### src/rtl/div_issue_ctrl_if.sv
// ============================================================================
// Module   : div_issue_ctrl_if
// Desc     : Request, divider-controller and response signals of div_issue_ctrl
// Revision : 1.0 - initial release
// ============================================================================
`default_nettype none

interface div_issue_ctrl_if;
  logic       req_valid;
  logic       req_ready;
  logic [7:0] dividend;
  logic [7:0] divisor;
  logic       start;
  logic [7:0] dividend_q;
  logic [7:0] divisor_q;
  logic       done;
  logic [7:0] rem_hi;
  logic [7:0] rem_lo;
  logic       resp_valid;
  logic       resp_ready;
  logic [7:0] quotient;
  logic [7:0] remainder;
  logic       div_by_zero;
  logic       timeout;

  // Sequencer side
  modport slave (
    input  req_valid, dividend, divisor, done, rem_hi, rem_lo, resp_ready,
    output req_ready, start, dividend_q, divisor_q, resp_valid,
           quotient, remainder, div_by_zero, timeout
  );

  // Requester / divider / consumer side
  modport master (
    output req_valid, dividend, divisor, done, rem_hi, rem_lo, resp_ready,
    input  req_ready, start, dividend_q, divisor_q, resp_valid,
           quotient, remainder, div_by_zero, timeout
  );
endinterface

`default_nettype wire

### src/rtl/div_issue_ctrl.sv
// ============================================================================
// Module   : div_issue_ctrl
// Desc     : Issues one 8-bit divide to the divider controller, collects the
//            result and hands it downstream. Optional WAIT watchdog is enabled
//            by defining DIV_TIMEOUT_EN.
// Revision : 1.0 - initial release
// ============================================================================
`default_nettype none

module div_issue_ctrl #(
  parameter int REM_SHIFT   = 1,
  parameter int TIMEOUT_CYC = 40
) (
  input  logic             clk,
  input  logic             reset,
  div_issue_ctrl_if.slave  bus
);

  localparam logic [1:0] c_S_IDLE  = 2'd0;
  localparam logic [1:0] c_S_ISSUE = 2'd1;
  localparam logic [1:0] c_S_WAIT  = 2'd2;
  localparam logic [1:0] c_S_RESP  = 2'd3;

  logic [1:0] r_state;
  logic [1:0] w_state_nxt;

  logic       r_start,       w_start_nxt;
  logic       r_resp_valid,  w_resp_valid_nxt;
  logic [7:0] r_quotient,    w_quotient_nxt;
  logic [7:0] r_remainder,   w_remainder_nxt;
  logic       r_div_by_zero, w_div_by_zero_nxt;
  logic       r_timeout,     w_timeout_nxt;
  logic [7:0] r_dividend_q,  w_dividend_q_nxt;
  logic [7:0] r_divisor_q,   w_divisor_q_nxt;

  logic       w_accept;
  logic       w_div_zero;
  logic       w_expired;
  logic [7:0] w_rem_fixed;

  assign bus.req_ready = (r_state == c_S_IDLE);
  assign w_accept      = bus.req_valid && (r_state == c_S_IDLE);
  assign w_div_zero    = (bus.divisor == 8'd0);
  // Restoring division leaves the remainder one position too far left.
  assign w_rem_fixed   = bus.rem_hi >> REM_SHIFT;

`ifdef DIV_TIMEOUT_EN
  localparam int             c_CNT_W    = $clog2(TIMEOUT_CYC + 1);
  localparam logic [c_CNT_W-1:0] c_CNT_LAST = c_CNT_W'(TIMEOUT_CYC - 1);

  logic [c_CNT_W-1:0] r_wait_cnt;

  // Held at zero outside WAIT so every WAIT entry starts a fresh count.
  always_ff @(posedge clk or posedge reset) begin
    if (reset) begin
      r_wait_cnt <= '0;
    end else if (r_state != c_S_WAIT) begin
      r_wait_cnt <= '0;
    end else begin
      r_wait_cnt <= r_wait_cnt + 1'b1;
    end
  end

  assign w_expired = (r_state == c_S_WAIT) && (r_wait_cnt == c_CNT_LAST);
`else
  // No watchdog: always false, WAIT holds until done.
  assign w_expired = (TIMEOUT_CYC < 0);
`endif

  always_ff @(posedge clk or posedge reset) begin
    if (reset) begin
      r_state       <= c_S_IDLE;
      r_start       <= 1'b0;
      r_resp_valid  <= 1'b0;
      r_quotient    <= 8'd0;
      r_remainder   <= 8'd0;
      r_div_by_zero <= 1'b0;
      r_timeout     <= 1'b0;
      r_dividend_q  <= 8'd0;
      r_divisor_q   <= 8'd0;
    end else begin
      r_state       <= w_state_nxt;
      r_start       <= w_start_nxt;
      r_resp_valid  <= w_resp_valid_nxt;
      r_quotient    <= w_quotient_nxt;
      r_remainder   <= w_remainder_nxt;
      r_div_by_zero <= w_div_by_zero_nxt;
      r_timeout     <= w_timeout_nxt;
      r_dividend_q  <= w_dividend_q_nxt;
      r_divisor_q   <= w_divisor_q_nxt;
    end
  end

  always_comb begin
    w_state_nxt = r_state;
    case (r_state)
      c_S_IDLE: begin
        if (w_accept) begin
          w_state_nxt = w_div_zero ? c_S_RESP : c_S_ISSUE;
        end
      end
      c_S_ISSUE: begin
        w_state_nxt = c_S_WAIT;
      end
      c_S_WAIT: begin
        if (bus.done || w_expired) begin
          w_state_nxt = c_S_RESP;
        end
      end
      c_S_RESP: begin
        if (bus.resp_ready) begin
          w_state_nxt = c_S_IDLE;
        end
      end
      default: begin
        w_state_nxt = c_S_IDLE;
      end
    endcase
  end

  always_comb begin
    w_start_nxt       = 1'b0;
    w_resp_valid_nxt  = r_resp_valid;
    w_quotient_nxt    = r_quotient;
    w_remainder_nxt   = r_remainder;
    w_div_by_zero_nxt = r_div_by_zero;
    w_timeout_nxt     = r_timeout;
    w_dividend_q_nxt  = r_dividend_q;
    w_divisor_q_nxt   = r_divisor_q;
    case (r_state)
      c_S_IDLE: begin
        if (w_accept) begin
          w_dividend_q_nxt = bus.dividend;
          w_divisor_q_nxt  = bus.divisor;
          if (w_div_zero) begin
            w_resp_valid_nxt  = 1'b1;
            w_quotient_nxt    = 8'hFF;
            w_remainder_nxt   = bus.dividend;
            w_div_by_zero_nxt = 1'b1;
            w_timeout_nxt     = 1'b0;
          end else begin
            w_start_nxt = 1'b1;
          end
        end
      end
      c_S_WAIT: begin
        // done takes priority over a watchdog expiry in the same cycle.
        if (bus.done) begin
          w_resp_valid_nxt  = 1'b1;
          w_quotient_nxt    = bus.rem_lo;
          w_remainder_nxt   = w_rem_fixed;
          w_div_by_zero_nxt = 1'b0;
          w_timeout_nxt     = 1'b0;
        end else if (w_expired) begin
          w_resp_valid_nxt  = 1'b1;
          w_quotient_nxt    = 8'd0;
          w_remainder_nxt   = 8'd0;
          w_div_by_zero_nxt = 1'b0;
          w_timeout_nxt     = 1'b1;
        end
      end
      c_S_RESP: begin
        if (bus.resp_ready) begin
          w_resp_valid_nxt = 1'b0;
        end
      end
      default: begin
        w_start_nxt = 1'b0;
      end
    endcase
  end

  assign bus.start       = r_start;
  assign bus.resp_valid  = r_resp_valid;
  assign bus.quotient    = r_quotient;
  assign bus.remainder   = r_remainder;
  assign bus.div_by_zero = r_div_by_zero;
  assign bus.timeout     = r_timeout;
  assign bus.dividend_q  = r_dividend_q;
  assign bus.divisor_q   = r_divisor_q;

endmodule

`default_nettype wire

### src/flat_wrapper.sv
// flat-port wrapper written by rule: the top's interface ports become plain ports
module div_issue_ctrl_flat 
#(
  parameter int REM_SHIFT   = 1,
  parameter int TIMEOUT_CYC = 40
)
  (clk, reset, bus_req_valid, bus_dividend, bus_divisor, bus_done, bus_rem_hi, bus_rem_lo, bus_resp_ready, bus_req_ready, bus_start, bus_dividend_q, bus_divisor_q, bus_resp_valid, bus_quotient, bus_remainder, bus_div_by_zero, bus_timeout);
  div_issue_ctrl_if bus_i ();
  input  logic clk;
  input  logic reset;
  input wire logic [$bits(bus_i.req_valid)-1:0] bus_req_valid;
  input wire logic [$bits(bus_i.dividend)-1:0] bus_dividend;
  input wire logic [$bits(bus_i.divisor)-1:0] bus_divisor;
  input wire logic [$bits(bus_i.done)-1:0] bus_done;
  input wire logic [$bits(bus_i.rem_hi)-1:0] bus_rem_hi;
  input wire logic [$bits(bus_i.rem_lo)-1:0] bus_rem_lo;
  input wire logic [$bits(bus_i.resp_ready)-1:0] bus_resp_ready;
  output wire logic [$bits(bus_i.req_ready)-1:0] bus_req_ready;
  output wire logic [$bits(bus_i.start)-1:0] bus_start;
  output wire logic [$bits(bus_i.dividend_q)-1:0] bus_dividend_q;
  output wire logic [$bits(bus_i.divisor_q)-1:0] bus_divisor_q;
  output wire logic [$bits(bus_i.resp_valid)-1:0] bus_resp_valid;
  output wire logic [$bits(bus_i.quotient)-1:0] bus_quotient;
  output wire logic [$bits(bus_i.remainder)-1:0] bus_remainder;
  output wire logic [$bits(bus_i.div_by_zero)-1:0] bus_div_by_zero;
  output wire logic [$bits(bus_i.timeout)-1:0] bus_timeout;
  assign bus_i.req_valid = bus_req_valid;
  assign bus_i.dividend = bus_dividend;
  assign bus_i.divisor = bus_divisor;
  assign bus_i.done = bus_done;
  assign bus_i.rem_hi = bus_rem_hi;
  assign bus_i.rem_lo = bus_rem_lo;
  assign bus_i.resp_ready = bus_resp_ready;
  assign bus_req_ready = bus_i.req_ready;
  assign bus_start = bus_i.start;
  assign bus_dividend_q = bus_i.dividend_q;
  assign bus_divisor_q = bus_i.divisor_q;
  assign bus_resp_valid = bus_i.resp_valid;
  assign bus_quotient = bus_i.quotient;
  assign bus_remainder = bus_i.remainder;
  assign bus_div_by_zero = bus_i.div_by_zero;
  assign bus_timeout = bus_i.timeout;
  div_issue_ctrl #(.REM_SHIFT(REM_SHIFT), .TIMEOUT_CYC(TIMEOUT_CYC)) u_core (.clk(clk), .reset(reset), .bus(bus_i));
endmodule
### config.mk
export PLATFORM = ihp-sg13g2
export DESIGN_NAME = div_issue_ctrl_flat
export DESIGN_NICKNAME = d
export VERILOG_FILES = /design/src/rtl/div_issue_ctrl_if.sv /design/src/rtl/div_issue_ctrl.sv /design/src/flat_wrapper.sv
export SDC_FILE = /design/constraint.sdc
export NUM_CORES = 1
export LEC_CHECK = 0
export BUFFER_PORTS_ARGS = -buffer_cell sg13g2_buf_2
export CORE_UTILIZATION = 33
export DETAILED_ROUTE_END_ITERATION = 8
export PLACE_DENSITY = 0.67
export SYNTH_ARGS = -nofsm -noshare
export SYNTH_HDL_FRONTEND = slang
export SYNTH_SLANG_ARGS = --single-unit
### constraint.sdc
create_clock -name clk -period 1.4 [get_ports clk]
set_clock_uncertainty 0.15 [all_clocks]
set_input_delay 0.14 -clock clk [delete_from_list [all_inputs] [get_ports clk]]
set_output_delay 0.14 -clock clk [all_outputs]
set_load 0.01 [all_outputs]
### ihp-sg13g2_excerpts/config.mk
# Excerpt of ihp-sg13g2/config.mk
# The design's config.mk overrides what is set with ?=.
export DONT_USE_CELLS += \
sg13g2_lgcp_1 \
sg13g2_sighold \
sg13g2_slgcp_1 \
sg13g2_dfrbp_2
export IO_PLACER_V ?= Metal2
export IO_PLACER_H ?= Metal3
export CORE_MARGIN ?= 17.5
export PLACE_DENSITY ?= 0.65
export MIN_ROUTING_LAYER    ?= Metal2
export MAX_ROUTING_LAYER    ?= Metal5
### ihp-sg13g2_excerpts/tech.lef
# Excerpt of ihp-sg13g2/lef/sg13g2_tech.lef
LAYER Metal1
  TYPE ROUTING ;
  DIRECTION HORIZONTAL ;
  PITCH 0.42 ;
  WIDTH 0.16 ;
END Metal1
LAYER Metal2
  TYPE ROUTING ;
  DIRECTION VERTICAL ;
  PITCH 0.48 ;
  WIDTH 0.20 ;
END Metal2
LAYER Metal3
  TYPE ROUTING ;
  DIRECTION HORIZONTAL ;
  PITCH 0.42 ;
  WIDTH 0.20 ;
END Metal3
LAYER Metal4
  TYPE ROUTING ;
  DIRECTION VERTICAL ;
  PITCH 0.48 ;
  WIDTH 0.20 ;
END Metal4
LAYER Metal5
  TYPE ROUTING ;
  DIRECTION HORIZONTAL ;
  PITCH 0.42 ;
  WIDTH 0.20 ;
END Metal5
# Excerpt of ihp-sg13g2/lef/sg13g2_stdcell.lef
SITE CoreSite
  CLASS CORE ;
  SIZE 0.48 BY 3.78 ;
END CoreSite
### ihp-sg13g2_excerpts/setRC.tcl
# Excerpt of ihp-sg13g2/setRC.tcl
# Resistance in kohm and capacitance in pF, per um of wire. Final timing uses extracted values instead.
set_layer_rc -layer Metal2 -resistance 2.53519E-03 -capacitance 1.69121E-04
set_layer_rc -layer Metal3 -resistance 1.54329E-03 -capacitance 1.82832E-04
set_layer_rc -layer Metal4 -resistance 6.31424E-04 -capacitance 1.66454E-04
set_layer_rc -layer Metal5 -resistance 6.84051E-04 -capacitance 8.57431E-05
set_wire_rc -signal -resistance 2.07259E-03 -capacitance 1.73072E-04
set_wire_rc -clock -resistance 2.48603E-03 -capacitance 1.44812E-04
### ihp-sg13g2_excerpts/cells.lib
/* Parts of the Liberty data used for synthesis and timing (excerpt, values as in the source). It
   holds, for a selection of cell families, the type with the most instances after synthesis of run
   1. It also covers part of the worst setup path after layout of run 1. Delay tables are given for
   some arcs of that path. Of an arc's conditions, only those that set its delay on the path are
   kept. Other cells, attributes and tables are omitted. */
/* ihp-sg13g2/lib/sg13g2_stdcell_typ_1p20V_25C.lib */
library (sg13g2_stdcell_typ_1p20V_25C) {
  delay_model : table_lookup;
  capacitive_load_unit (1,pf);
  leakage_power_unit : "1pW";
  time_unit : "1ns";
  voltage_unit : "1V";
  nom_temperature : 25;
  nom_voltage : 1.2;
  operating_conditions (sg13g2_stdcell_typ_1p20V_25C) {
    process : 1;
    temperature : 25;
    voltage : 1.2;
  }
  lu_table_template (TIMING_DELAY_7x7ds1) {
    variable_1 : input_net_transition;
    variable_2 : total_output_net_capacitance;
  }
  cell (sg13g2_a21oi_1) {
    area : 9.072;
    cell_leakage_power : 114.477;
    pin (Y) {
      direction : "output";
      function : "!((A1*A2)+B1)";
      max_capacitance : 0.3;
    }
    pin (A1) {
      direction : "input";
      capacitance : 0.00301392;
      rise_capacitance : 0.00298592;
      fall_capacitance : 0.00304192;
    }
    pin (A2) {
      direction : "input";
      capacitance : 0.00304949;
      rise_capacitance : 0.00309582;
      fall_capacitance : 0.00300316;
    }
    pin (B1) {
      direction : "input";
      capacitance : 0.00287829;
      rise_capacitance : 0.0029488;
      fall_capacitance : 0.00280779;
    }
  }
  cell (sg13g2_dfrbpq_1) {
    area : 48.9888;
    cell_leakage_power : 510.516;
    pin (Q) {
      direction : "output";
      function : "IQ";
      max_capacitance : 0.3;
    }
    pin (CLK) {
      direction : "input";
      capacitance : 0.00276968;
      rise_capacitance : 0.00296935;
      fall_capacitance : 0.00253673;
    }
    pin (D) {
      direction : "input";
      capacitance : 0.00141962;
      rise_capacitance : 0.00140953;
      fall_capacitance : 0.00142972;
    }
    pin (RESET_B) {
      direction : "input";
      capacitance : 0.00508666;
      rise_capacitance : 0.00509659;
      fall_capacitance : 0.00507838;
    }
    ff (IQ,IQN) {
      clear : "RESET_B'";
      clocked_on : "CLK";
      next_state : "D";
    }
  }
  cell (sg13g2_dlygate4sd3_1) {
    area : 16.3296;
    pin (X) {
      direction : "output";
      function : "A";
      max_capacitance : 0.3;
      timing () {
        related_pin : "A";
        timing_sense : positive_unate;
        timing_type : combinational;
        cell_fall (TIMING_DELAY_7x7ds1) {
          index_1 ("0.0186, 0.0966, 0.174, 0.3294, 0.6408, 1.263, 2.5074");
          index_2 ("0.001, 0.0234, 0.039, 0.0648, 0.108, 0.18, 0.3");
          values ( \
            "0.35893, 0.437052, 0.476526, 0.536837, 0.634141, 0.794506, 1.061", \
            "0.402075, 0.480173, 0.51913, 0.579847, 0.677245, 0.837373, 1.10383", \
            "0.438218, 0.516379, 0.555918, 0.616099, 0.71346, 0.873871, 1.14025", \
            "0.499116, 0.577275, 0.61644, 0.677031, 0.774362, 0.93469, 1.20117", \
            "0.593103, 0.671387, 0.710501, 0.770994, 0.868489, 1.02876, 1.29527", \
            "0.727564, 0.805561, 0.84478, 0.905353, 1.00285, 1.16316, 1.42966", \
            "0.90967, 0.988401, 1.02775, 1.08858, 1.18601, 1.34632, 1.61288" \
          );
        }
      }
    }
    pin (A) {
      direction : "input";
      capacitance : 0.00150175;
      rise_capacitance : 0.00148316;
      fall_capacitance : 0.00152035;
    }
  }
  cell (sg13g2_inv_1) {
    area : 5.4432;
    cell_leakage_power : 63.0032;
    pin (Y) {
      direction : "output";
      function : "!(A)";
      max_capacitance : 0.3;
    }
    pin (A) {
      direction : "input";
      capacitance : 0.00286745;
      rise_capacitance : 0.0029192;
      fall_capacitance : 0.00281571;
    }
  }
  cell (sg13g2_mux2_1) {
    area : 18.144;
    cell_leakage_power : 246.339;
    pin (X) {
      direction : "output";
      function : "(!S*A0)+(S*A1)";
      max_capacitance : 0.3;
    }
    pin (A0) {
      direction : "input";
      capacitance : 0.00278055;
      rise_capacitance : 0.00282301;
      fall_capacitance : 0.00273808;
    }
    pin (A1) {
      direction : "input";
      capacitance : 0.00288461;
      rise_capacitance : 0.0029269;
      fall_capacitance : 0.00284232;
    }
    pin (S) {
      direction : "input";
      capacitance : 0.00505031;
      rise_capacitance : 0.00509659;
      fall_capacitance : 0.00500403;
    }
  }
  cell (sg13g2_nor2_1) {
    area : 7.2576;
    cell_leakage_power : 82.9235;
    pin (Y) {
      direction : "output";
      function : "!(A+B)";
      max_capacitance : 0.3;
    }
    pin (A) {
      direction : "input";
      capacitance : 0.00304068;
      rise_capacitance : 0.00301218;
      fall_capacitance : 0.00306918;
    }
    pin (B) {
      direction : "input";
      capacitance : 0.00291906;
      rise_capacitance : 0.00299277;
      fall_capacitance : 0.00284534;
    }
  }
  cell (sg13g2_nor2b_2) {
    area : 12.7008;
    pin (Y) {
      direction : "output";
      function : "!(A+!B_N)";
      max_capacitance : 0.6;
      timing () {
        related_pin : "B_N";
        timing_sense : positive_unate;
        timing_type : combinational;
        cell_fall (TIMING_DELAY_7x7ds1) {
          index_1 ("0.0186, 0.0966, 0.174, 0.3294, 0.6408, 1.263, 2.5074");
          index_2 ("0.001, 0.0468, 0.078, 0.1296, 0.216, 0.36, 0.6");
          values ( \
            "0.0700496, 0.129777, 0.165906, 0.225027, 0.323606, 0.48757, 0.760409", \
            "0.10684, 0.167617, 0.203814, 0.262942, 0.361491, 0.525297, 0.798196", \
            "0.131482, 0.193655, 0.229943, 0.288948, 0.387458, 0.551188, 0.823979", \
            "0.167015, 0.232196, 0.268586, 0.327501, 0.425947, 0.58955, 0.86224", \
            "0.215332, 0.287361, 0.323522, 0.382323, 0.480558, 0.643812, 0.916196", \
            "0.274089, 0.357559, 0.395418, 0.454866, 0.552959, 0.715062, 0.986886", \
            "0.34411, 0.448151, 0.490401, 0.55192, 0.649445, 0.813403, 1.08365" \
          );
        }
      }
    }
    pin (A) {
      direction : "input";
      capacitance : 0.00567165;
      rise_capacitance : 0.00582798;
      fall_capacitance : 0.00551533;
    }
    pin (B_N) {
      direction : "input";
      capacitance : 0.00268047;
      rise_capacitance : 0.00272502;
      fall_capacitance : 0.00263592;
    }
  }
  cell (sg13g2_o21ai_1) {
    area : 9.072;
    pin (Y) {
      direction : "output";
      function : "!((A1+A2)*B1)";
      max_capacitance : 0.3;
      timing () {
        related_pin : "B1";
        timing_sense : negative_unate;
        timing_type : combinational;
        when : "(!A1 * A2)";
        cell_rise (TIMING_DELAY_7x7ds1) {
          index_1 ("0.0186, 0.0966, 0.174, 0.3294, 0.6408, 1.263, 2.5074");
          index_2 ("0.001, 0.0234, 0.039, 0.0648, 0.108, 0.18, 0.3");
          values ( \
            "0.0262113, 0.103863, 0.156151, 0.242507, 0.386914, 0.627693, 1.0289", \
            "0.049992, 0.147256, 0.200681, 0.287231, 0.43188, 0.672791, 1.0747", \
            "0.0625123, 0.18345, 0.241251, 0.329751, 0.474512, 0.715363, 1.11694", \
            "0.0802571, 0.241576, 0.311932, 0.411152, 0.56194, 0.803997, 1.20556", \
            "0.103777, 0.328262, 0.421662, 0.547293, 0.722422, 0.979961, 1.38616", \
            "0.13537, 0.446501, 0.576663, 0.744918, 0.972709, 1.28196, 1.72688", \
            "0.176977, 0.604649, 0.788552, 1.02673, 1.33513, 1.7471, 2.29607" \
          );
        }
      }
    }
    pin (A1) {
      direction : "input";
      capacitance : 0.00337155;
      rise_capacitance : 0.00346418;
      fall_capacitance : 0.00327892;
    }
    pin (A2) {
      direction : "input";
      capacitance : 0.0033406;
      rise_capacitance : 0.00352754;
      fall_capacitance : 0.00315366;
    }
    pin (B1) {
      direction : "input";
      capacitance : 0.00320963;
      rise_capacitance : 0.00329962;
      fall_capacitance : 0.00311964;
    }
  }
}
# The excerpt's cells in the synthesized netlist of run 1
# cell_type count area_um2
set synth_cells_by_type {}
lappend synth_cells_by_type {dfrbpq_1 37 1812.6}
lappend synth_cells_by_type {mux2_1 31 562.5}
lappend synth_cells_by_type {inv_1 10 54.4}
lappend synth_cells_by_type {a21oi_1 9 81.6}
lappend synth_cells_by_type {nor2_1 9 65.3}
lappend synth_cells_by_type {o21ai_1 4 36.3}
lappend synth_cells_by_type {nor2b_2 1 12.7}
lappend synth_cells_by_type {{other types (13)} 25 264.8}
lappend synth_cells_by_type {{all cells} 126 2890.2}

# Slew, load and delay along the final worst setup path of run 1
# With extracted wires. A load is pins plus wire; the timer also models wire resistance, so a delay can differ from the table's value at that load.
dict set report layout_path_start {
  kind {input port to flip-flop}
  port_arrival_ns 0.1400
}
# cell_type pins edge_in_out wire_delay_in_ns input_transition_ns fanout load_pF arc_delay_ns
set layout_arcs {}
lappend layout_arcs {dlygate4sd3_1 A->X fall->fall 0.0001 0.0002 1 0.0056 0.3647}
lappend layout_arcs {buf_2 A->X fall->fall 0.0001 0.0439 4 0.0194 0.0975}
lappend layout_arcs {mux2_1 A1->X fall->fall 0.0004 0.0420 2 0.0064 0.1248}
lappend layout_arcs {nor2b_2 B_N->Y fall->fall 0.0000 0.0438 3 0.0150 0.1002}
lappend layout_arcs {o21ai_1 B1->Y fall->rise 0.0001 0.0461 3 0.0160 0.0910}
lappend layout_arcs {buf_1 A->X rise->rise 0.0002 0.1917 4 0.0277 0.1863}
lappend layout_arcs {mux2_1 S->X rise->fall 0.0003 0.1196 1 0.0020 0.1813}
dict set report layout_path_end {
  arrival_ns 1.2871
  required_time_ns 1.3565
  setup_slack_ns 0.0694
}

==> impl_metrics.py, run 1 <==
metrics = {
    "route": {
        "wire_per_inst_um": 26.6,
        "vias": 1313,
        "antenna_left": 0,
        "drt_iter0_drc": 55,
        "drc": 0,
        "dr.pass1.iters": 4,
        "vias_per_cell": 5.29,
        "totalWireLength_um": 6610,
    },
    "timing": {
        "drv_fanout": 0,
        "setup_viol": 0,
        "finalMaxSlewViolations": 0,
        "rsz0062_at_grt": "false",
        "tightest_slew_ns": 0.231,
        "finalSetupTns_ns": 0,
        "final.min_clock_period_ns": 1.33,
        "finalHoldViolCount": 0,
        "min_period_over_period_pct": 95.0,
        "fmax_mhz": 752,
        "slew_headroom_pct": 90.8,
    },
    "pwr": {
        "ir_drop_v": 0.0107,
        "p_leak_nw": 294,
        "power.total_mw": 3.97,
        "power.density_mw_per_mm2": 942,
    },
    "min_path": {
        "hold_depth": 3,
        "min-delay-start": "bus_rem_hi[2]",
        "hold_class": "input pin to flop",
        "holdPathEnd": "u_core.bus.remainder[1]",
    },
    "yosys": {
        "synth_flop_cell": "dfrbpq_1",
        "synth-seq-cells": 37,
        "yosysTopAreaCellShare_pct": 62.7,
        "syn_nets": 163,
        "synth_common_cells": "dfrbpq_1 (37), mux2_1 (31), inv_1 (10)",
        "synth.distinct_cells": 20,
        "ys_top_cells_by_area": "dfrbpq_1 (63%), mux2_1 (19%), a21oi_1 (2.8%)",
        "netlist_instances": 126,
        "avgSynthCellArea_sq_um": 22.9,
        "synth_area_sq_mm": 0.00289,
        "yosys_warnings": 1,
        "seq_area_frac_synth_pct": 62.7,
        "synth.most_common_cell": "dfrbpq_1",
        "yosys.area.top_type": "dfrbpq_1",
    },
    "grt": {
        "track_usage_pct": 5.70,
        "overflow": 0,
        "grt_antenna_before_repair": 0,
        "grt_max_degree": 9,
        "grt_pass1_vias": 1455,
        "grt_first_pass_wirelength_um": 9880,
    },
    "final_layout": {
        "insertedDiodeCount": 0,
        "drive_above_1_share_pct": 35.5,
        "area_growth_syn_to_layout_pct": 46.0,
        "finalNetCount": 284,
        "instances_no_fill": 248,
    },
    "setup_path": {
        "reg2reg_to": "u_core.bus.remainder[6]",
        "rr_startpoint": "u_core.r_state[1]",
        "regToRegSetupSlack_ns": 0.11,
        "critPathSlowestCell": "dlygate4sd3_1",
        "critPathKind": "input pin to flop",
        "path_delay_family": "buffers and inverters",
        "slowest_delay_ns": 0.36,
        "cp_cell_sequence": "dlygate4sd3_1 > buf_2 > mux2_1 > nor2b_2 > o21ai_1 > buf_1 > mux2_1",
        "required_ns": 1.36,
        "reg2reg_depth": 5,
        "crit_path_max_fanout": 4,
        "arrival_ns": 1.29,
        "critical_path_buf_inv_count": 3,
        "crit_top_cell": "mux2_1",
        "end_kind": "flop",
        "start_kind": "input pin",
    },
    "die": {
        "core_area_sq_mm": 0.00845,
        "tapCellCount": 0,
        "dieArea_sq_mm": 0.0165,
        "num_io_pins": 74,
        "die-height_um": 129,
        "start_util_pct": 34.2,
        "die_w_um": 129,
        "rows": 24,
    },
    "run_status": {
        "status": "finished, final reports clean",
    },
    "clock_tree": {
        "cts_htree_levels": 3,
        "cts-root-buf": "buf_4",
        "clk_latency_ns": 0.22,
        "cts.sinks": 37,
        "clkTransAtPathRegs_ns": 0.04,
        "cts_buffers": 9,
        "cts_buffer_depth": 2,
        "cts_tree": "built",
    },
    "placement": {
        "place_congestion": 0.541,
        "io_buffers": 71,
        "dp_cells": 206,
        "place_hpwl_um": 4920,
    },
    "job": {
        "max_cap_violations": 0,
    },
}
[what timing repair did]
item / 4_1_cts / 5_1_grt
setup buffers: 0 / 3
endpoints found under the setup margin: 0 / 7
resized for setup: 0 / 1
hold buffers: 27 / 0
endpoints found under the hold margin: 28 / 0
[power breakdown]
group	internal, mW	switching [mW]	total, mW
logic	0.709	0.519	1.23
registers	2.09	0.172	2.26
clock network	0.242	0.243	0.485
[tightest hold or removal path: cells and delay by family]
kind     cells  cell delay, ns
mux          2            0.17
buf+inv      1            0.05
[cells by family after synthesis]
family          share of synthesized area, %
flops                                   62.7
compound gates                          5.21
simple gates                            7.97
other cells                            0.251
buf+inv                                 4.39
mux                                     19.5
[worst max path at each step]
stage,slack [ns],cells after the start,startpoint,end
after floorplan,0.22,6,u_core.r_state[1],u_core.bus.remainder[4]
after global placement,0.1,7,bus_divisor[4],u_core.bus.quotient[1]
after detailed placement,0.09,7,bus_divisor[4],u_core.bus.quotient[1]
after CTS,0.02,8,bus_divisor[3],u_core.bus.quotient[1]
after global routing,0.02,8,bus_divisor[3],u_core.bus.quotient[3]
final,0.07,7,bus_done,u_core.bus.remainder[6]
[routing by layer]
layer / routed length, um / up-vias / track usage, %
Metal2: 3710 / 597 / 14.1
Metal4: 48 / 0 / 0
Metal1: - / 700 / -
Metal5: 0 / - / 0
Metal3: 2860 / 16 / 9.23
[per-stage QoR]
stage / hold WS [ns] / instance area [sq um] / util [%] / setup WS, ns
floorplan: 0.0618 / 2890 / - / 0.218
global placement: 0.127 / 3600 / 42.7 / 0.0954
detailed placement: 0.130 / 3600 / 42.7 / 0.0933
CTS: 0.0368 / 4190 / 49.6 / 0.0220
global route: 0.0197 / 4220 / 49.9 / 0.0165
finish: 0.0456 / 4220 / 49.9 / 0.0694
[state kept, by name (all words and copies together) (netlist names)]
register                cells
u_core.bus.div_by_zero      1
u_core.bus.dividend_q       8
u_core.bus.divisor_q        8
u_core.bus.quotient         8
u_core.bus.remainder        8
u_core.bus.resp_valid       1
u_core.bus.start            1
u_core.r_state              2
[area by class of cell]
class                      count  area (sq um)
fill                         496          4230
sequential                    37          1810
timing repair buffer         116          1250
multi-input combinational     72           943
clock buffer                   9           131
inverter                      10          54.4
clock inverter                 3          16.3
tie                            1          7.26
[layout by cell type, fill, tap and decap left out]
cell type | netlist | routed
dfrbpq_1 | 37 | 37
buf_4 | 1 | 12
nand2_1 | 6 | 6
buf_2 | 3 | 71
and2_2 | 1 | 1
buf_1 | 1 | 14
nand3_1 | 1 | 1
dlygate4sd3_1 | 0 | 27
tielo | 1 | 1
and2_1 | 1 | 1
nor2b_2 | 1 | 1
nor2_1 | 9 | 9
mux2_1 | 31 | 31
a21oi_1 | 9 | 9
o21ai_1 | 4 | 4
nor2b_1 | 3 | 3
buf_8 | 1 | 1
nor4_2 | 2 | 2
inv_1 | 10 | 13
nand2b_1 | 1 | 1
a22oi_1 | 3 | 3
(Power assumes the default switching activity.)
==> run 2, diff against run 1 <==
--- a/config.mk
+++ b/config.mk
@@ -9,6 +9,7 @@
 export CORE_UTILIZATION = 33
 export DETAILED_ROUTE_END_ITERATION = 8
 export PLACE_DENSITY = 0.67
+export SETUP_SLACK_MARGIN = 0.15
 export SYNTH_ARGS = -nofsm -noshare
 export SYNTH_HDL_FRONTEND = slang
 export SYNTH_SLANG_ARGS = --single-unit
==> run 2 against run 1 <==
Against the previous run:
- global-route usage stayed put
- combinational power increased by 3%
- worst hold slack worse by 0.011 ns
- flip-flop and latch count stayed put
- die area unchanged
- critical path type is now flop to flop
- wire length grew 0.21%
- register-to-register slack gained 0.10 ns
- worst setup slack better by 0.14 ns
==> impl_metrics.py, run 2 (synthesized netlist as in run 1, its figures left out) <==
metrics = {
    "run_status": {
        "status": "finished, final reports clean",
    },
    "route": {
        "vias": 1308,
        "dr.pass1.iters": 4,
        "drt_iter0_drc": 50,
        "wire_per_inst_um": 26.3,
        "antenna_left": 0,
        "drc": 0,
        "totalWireLength_um": 6620,
        "vias_per_cell": 5.19,
    },
    "setup_path": {
        "start_kind": "flop",
        "crit_path_max_fanout": 7,
        "required_ns": 1.34,
        "end_kind": "flop",
        "arrival_ns": 1.12,
        "critPathKind": "flop to flop",
    },
    "grt": {
        "grt_max_degree": 9,
        "overflow": 0,
        "grt_antenna_before_repair": 0,
        "grt_first_pass_wirelength_um": 9860,
        "grt_pass1_vias": 1458,
        "track_usage_pct": 5.70,
    },
    "final_layout": {
        "multiInputGateArea_sq_um": 947,
        "final_common_cell": "buf_2",
        "drive_above_1_share_pct": 36.5,
        "fill_cells": 496,
        "final_cell_mix": "buf_2 (73), dfrbpq_1 (36), mux2_1 (31)",
        "instances_no_fill": 252,
        "area_growth_syn_to_layout_pct": 47.3,
        "insertedDiodeCount": 0,
        "regArea_sq_mm": 0.00181,
        "finalNetCount": 288,
    },
    "die": {
        "core_area_sq_mm": 0.00845,
        "num_io_pins": 74,
        "die-height_um": 129,
        "tapCellCount": 0,
        "rows": 24,
        "start_util_pct": 34.2,
        "die_w_um": 129,
        "dieArea_sq_mm": 0.0165,
    },
    "timing": {
        "rsz0062_at_grt": "true",
        "min_period_over_period_pct": 84.7,
        "tightest_slew_ns": 0.231,
        "finalMaxSlewViolations": 0,
        "setup_viol": 0,
        "finalHoldViolCount": 0,
        "final.min_clock_period_ns": 1.19,
        "fmax_mhz": 843,
        "slew_headroom_pct": 90.8,
        "drv_fanout": 0,
        "finalSetupTns_ns": 0,
    },
    "clock_tree": {
        "cts_htree_levels": 3,
        "clk_latency_ns": 0.22,
        "cts.sinks": 37,
        "cts_buffers": 9,
        "clkTransAtPathRegs_ns": 0.04,
        "cts_buffer_depth": 2,
        "cts-root-buf": "buf_4",
        "cts_tree": "built",
    },
    "pwr": {
        "power.density_mw_per_mm2": 942,
        "p_leak_nw": 291,
        "power.total_mw": 4.01,
        "ir_drop_v": 0.0109,
    },
    "placement": {
        "io_buffers": 71,
        "dp_cells": 206,
        "place_hpwl_um": 4920,
        "place_congestion": 0.541,
    },
    "job": {
        "max_cap_violations": 0,
    },
    "min_path": {
        "hold_class": "input pin to flop",
    },
}
## run 2: cell count changes in the layout (fill, tap and decap cells not counted)
cell,delta
dfrbpq_1,-1
nand2_1,-1
buf_1,+2
nand2_2,+1
buf_2,+2
dfrbpq_2,+1
## run 2: routing by layer
layer / share of wire (%) / wire (um) / up-vias / track usage [%]
Metal5: 0 / 0 / - / 0
Metal4: 0.41 / 27 / 0 / 0
Metal3: 43 / 2870 / 8 / 9.23
Metal2: 56 / 3730 / 592 / 14.1
Metal1: - / - / 708 / -
## run 2: area by class of cell
class | instances | share of cell area, %
clock buffer | 9 | 3.07
tie | 1 | 0.171
timing repair buffer | 120 | 30.2
inverter | 10 | 1.28
multi-input combinational | 72 | 22.3
sequential | 37 | 42.6
clock inverter | 3 | 0.384
## run 2: worst max-delay path, stage by stage (launching register included)
cell and delay, ns:
dfrbpq_2 0.20, mux2_1 0.14, nor2b_2 0.13, o21ai_1 0.12
buf_4 0.13, buf_2 0.09, a21oi_1 0.09
## run 2: path summary, 6_finish.rpt
check | slack [ns] | depth (start not counted) | from | endpoint
max | 0.21 | 6 | u_core.r_state[1] | u_core.bus.quotient[3]
min | 0.03 | 3 | bus_done | u_core.bus.quotient[2]
max reg2reg | 0.21 | 6 | u_core.r_state[1] | u_core.bus.quotient[3]
min reg2reg | 0.14 | 2 | u_core.bus.quotient[7] | u_core.bus.quotient[7]
max in group asynchronous | 0.66 | 4 | reset | u_core.bus.remainder[2]
min in group asynchronous | 0.12 | 2 | reset | u_core.bus.dividend_q[0]
## run 2: repair_timing
item                                    in CTS  in global routing
hold buffers                                27                  0
setup buffers                                1                  6
endpoints found under the setup margin      12                 21
hold endpoints to repair                    28                  0
pin swaps                                    0                  1
gates resized for setup                      3                  2
## run 2: report_power, final
group	internal (mW)	switching (mW)	total, mW
Combinational	0.730	0.535	1.27
Clock	0.242	0.243	0.485
Sequential	2.09	0.167	2.26
## run 2: through the flow
| stage | worst slack (ns) | cell area (sq um) | utilization [%] | hold WS [ns] |
|---|---|---|---|---|
| finish | 0.214 | 4260 | 50.4 | 0.0346 |
| global route | 0.143 | 4260 | 50.4 | 0.0137 |
| CTS | 0.161 | 4210 | 49.8 | 0.0188 |
| detailed placement | 0.0933 | 3600 | 42.7 | 0.130 |
| floorplan | 0.218 | 2890 | - | 0.0618 |
| global placement | 0.0954 | 3600 | 42.7 | 0.127 |
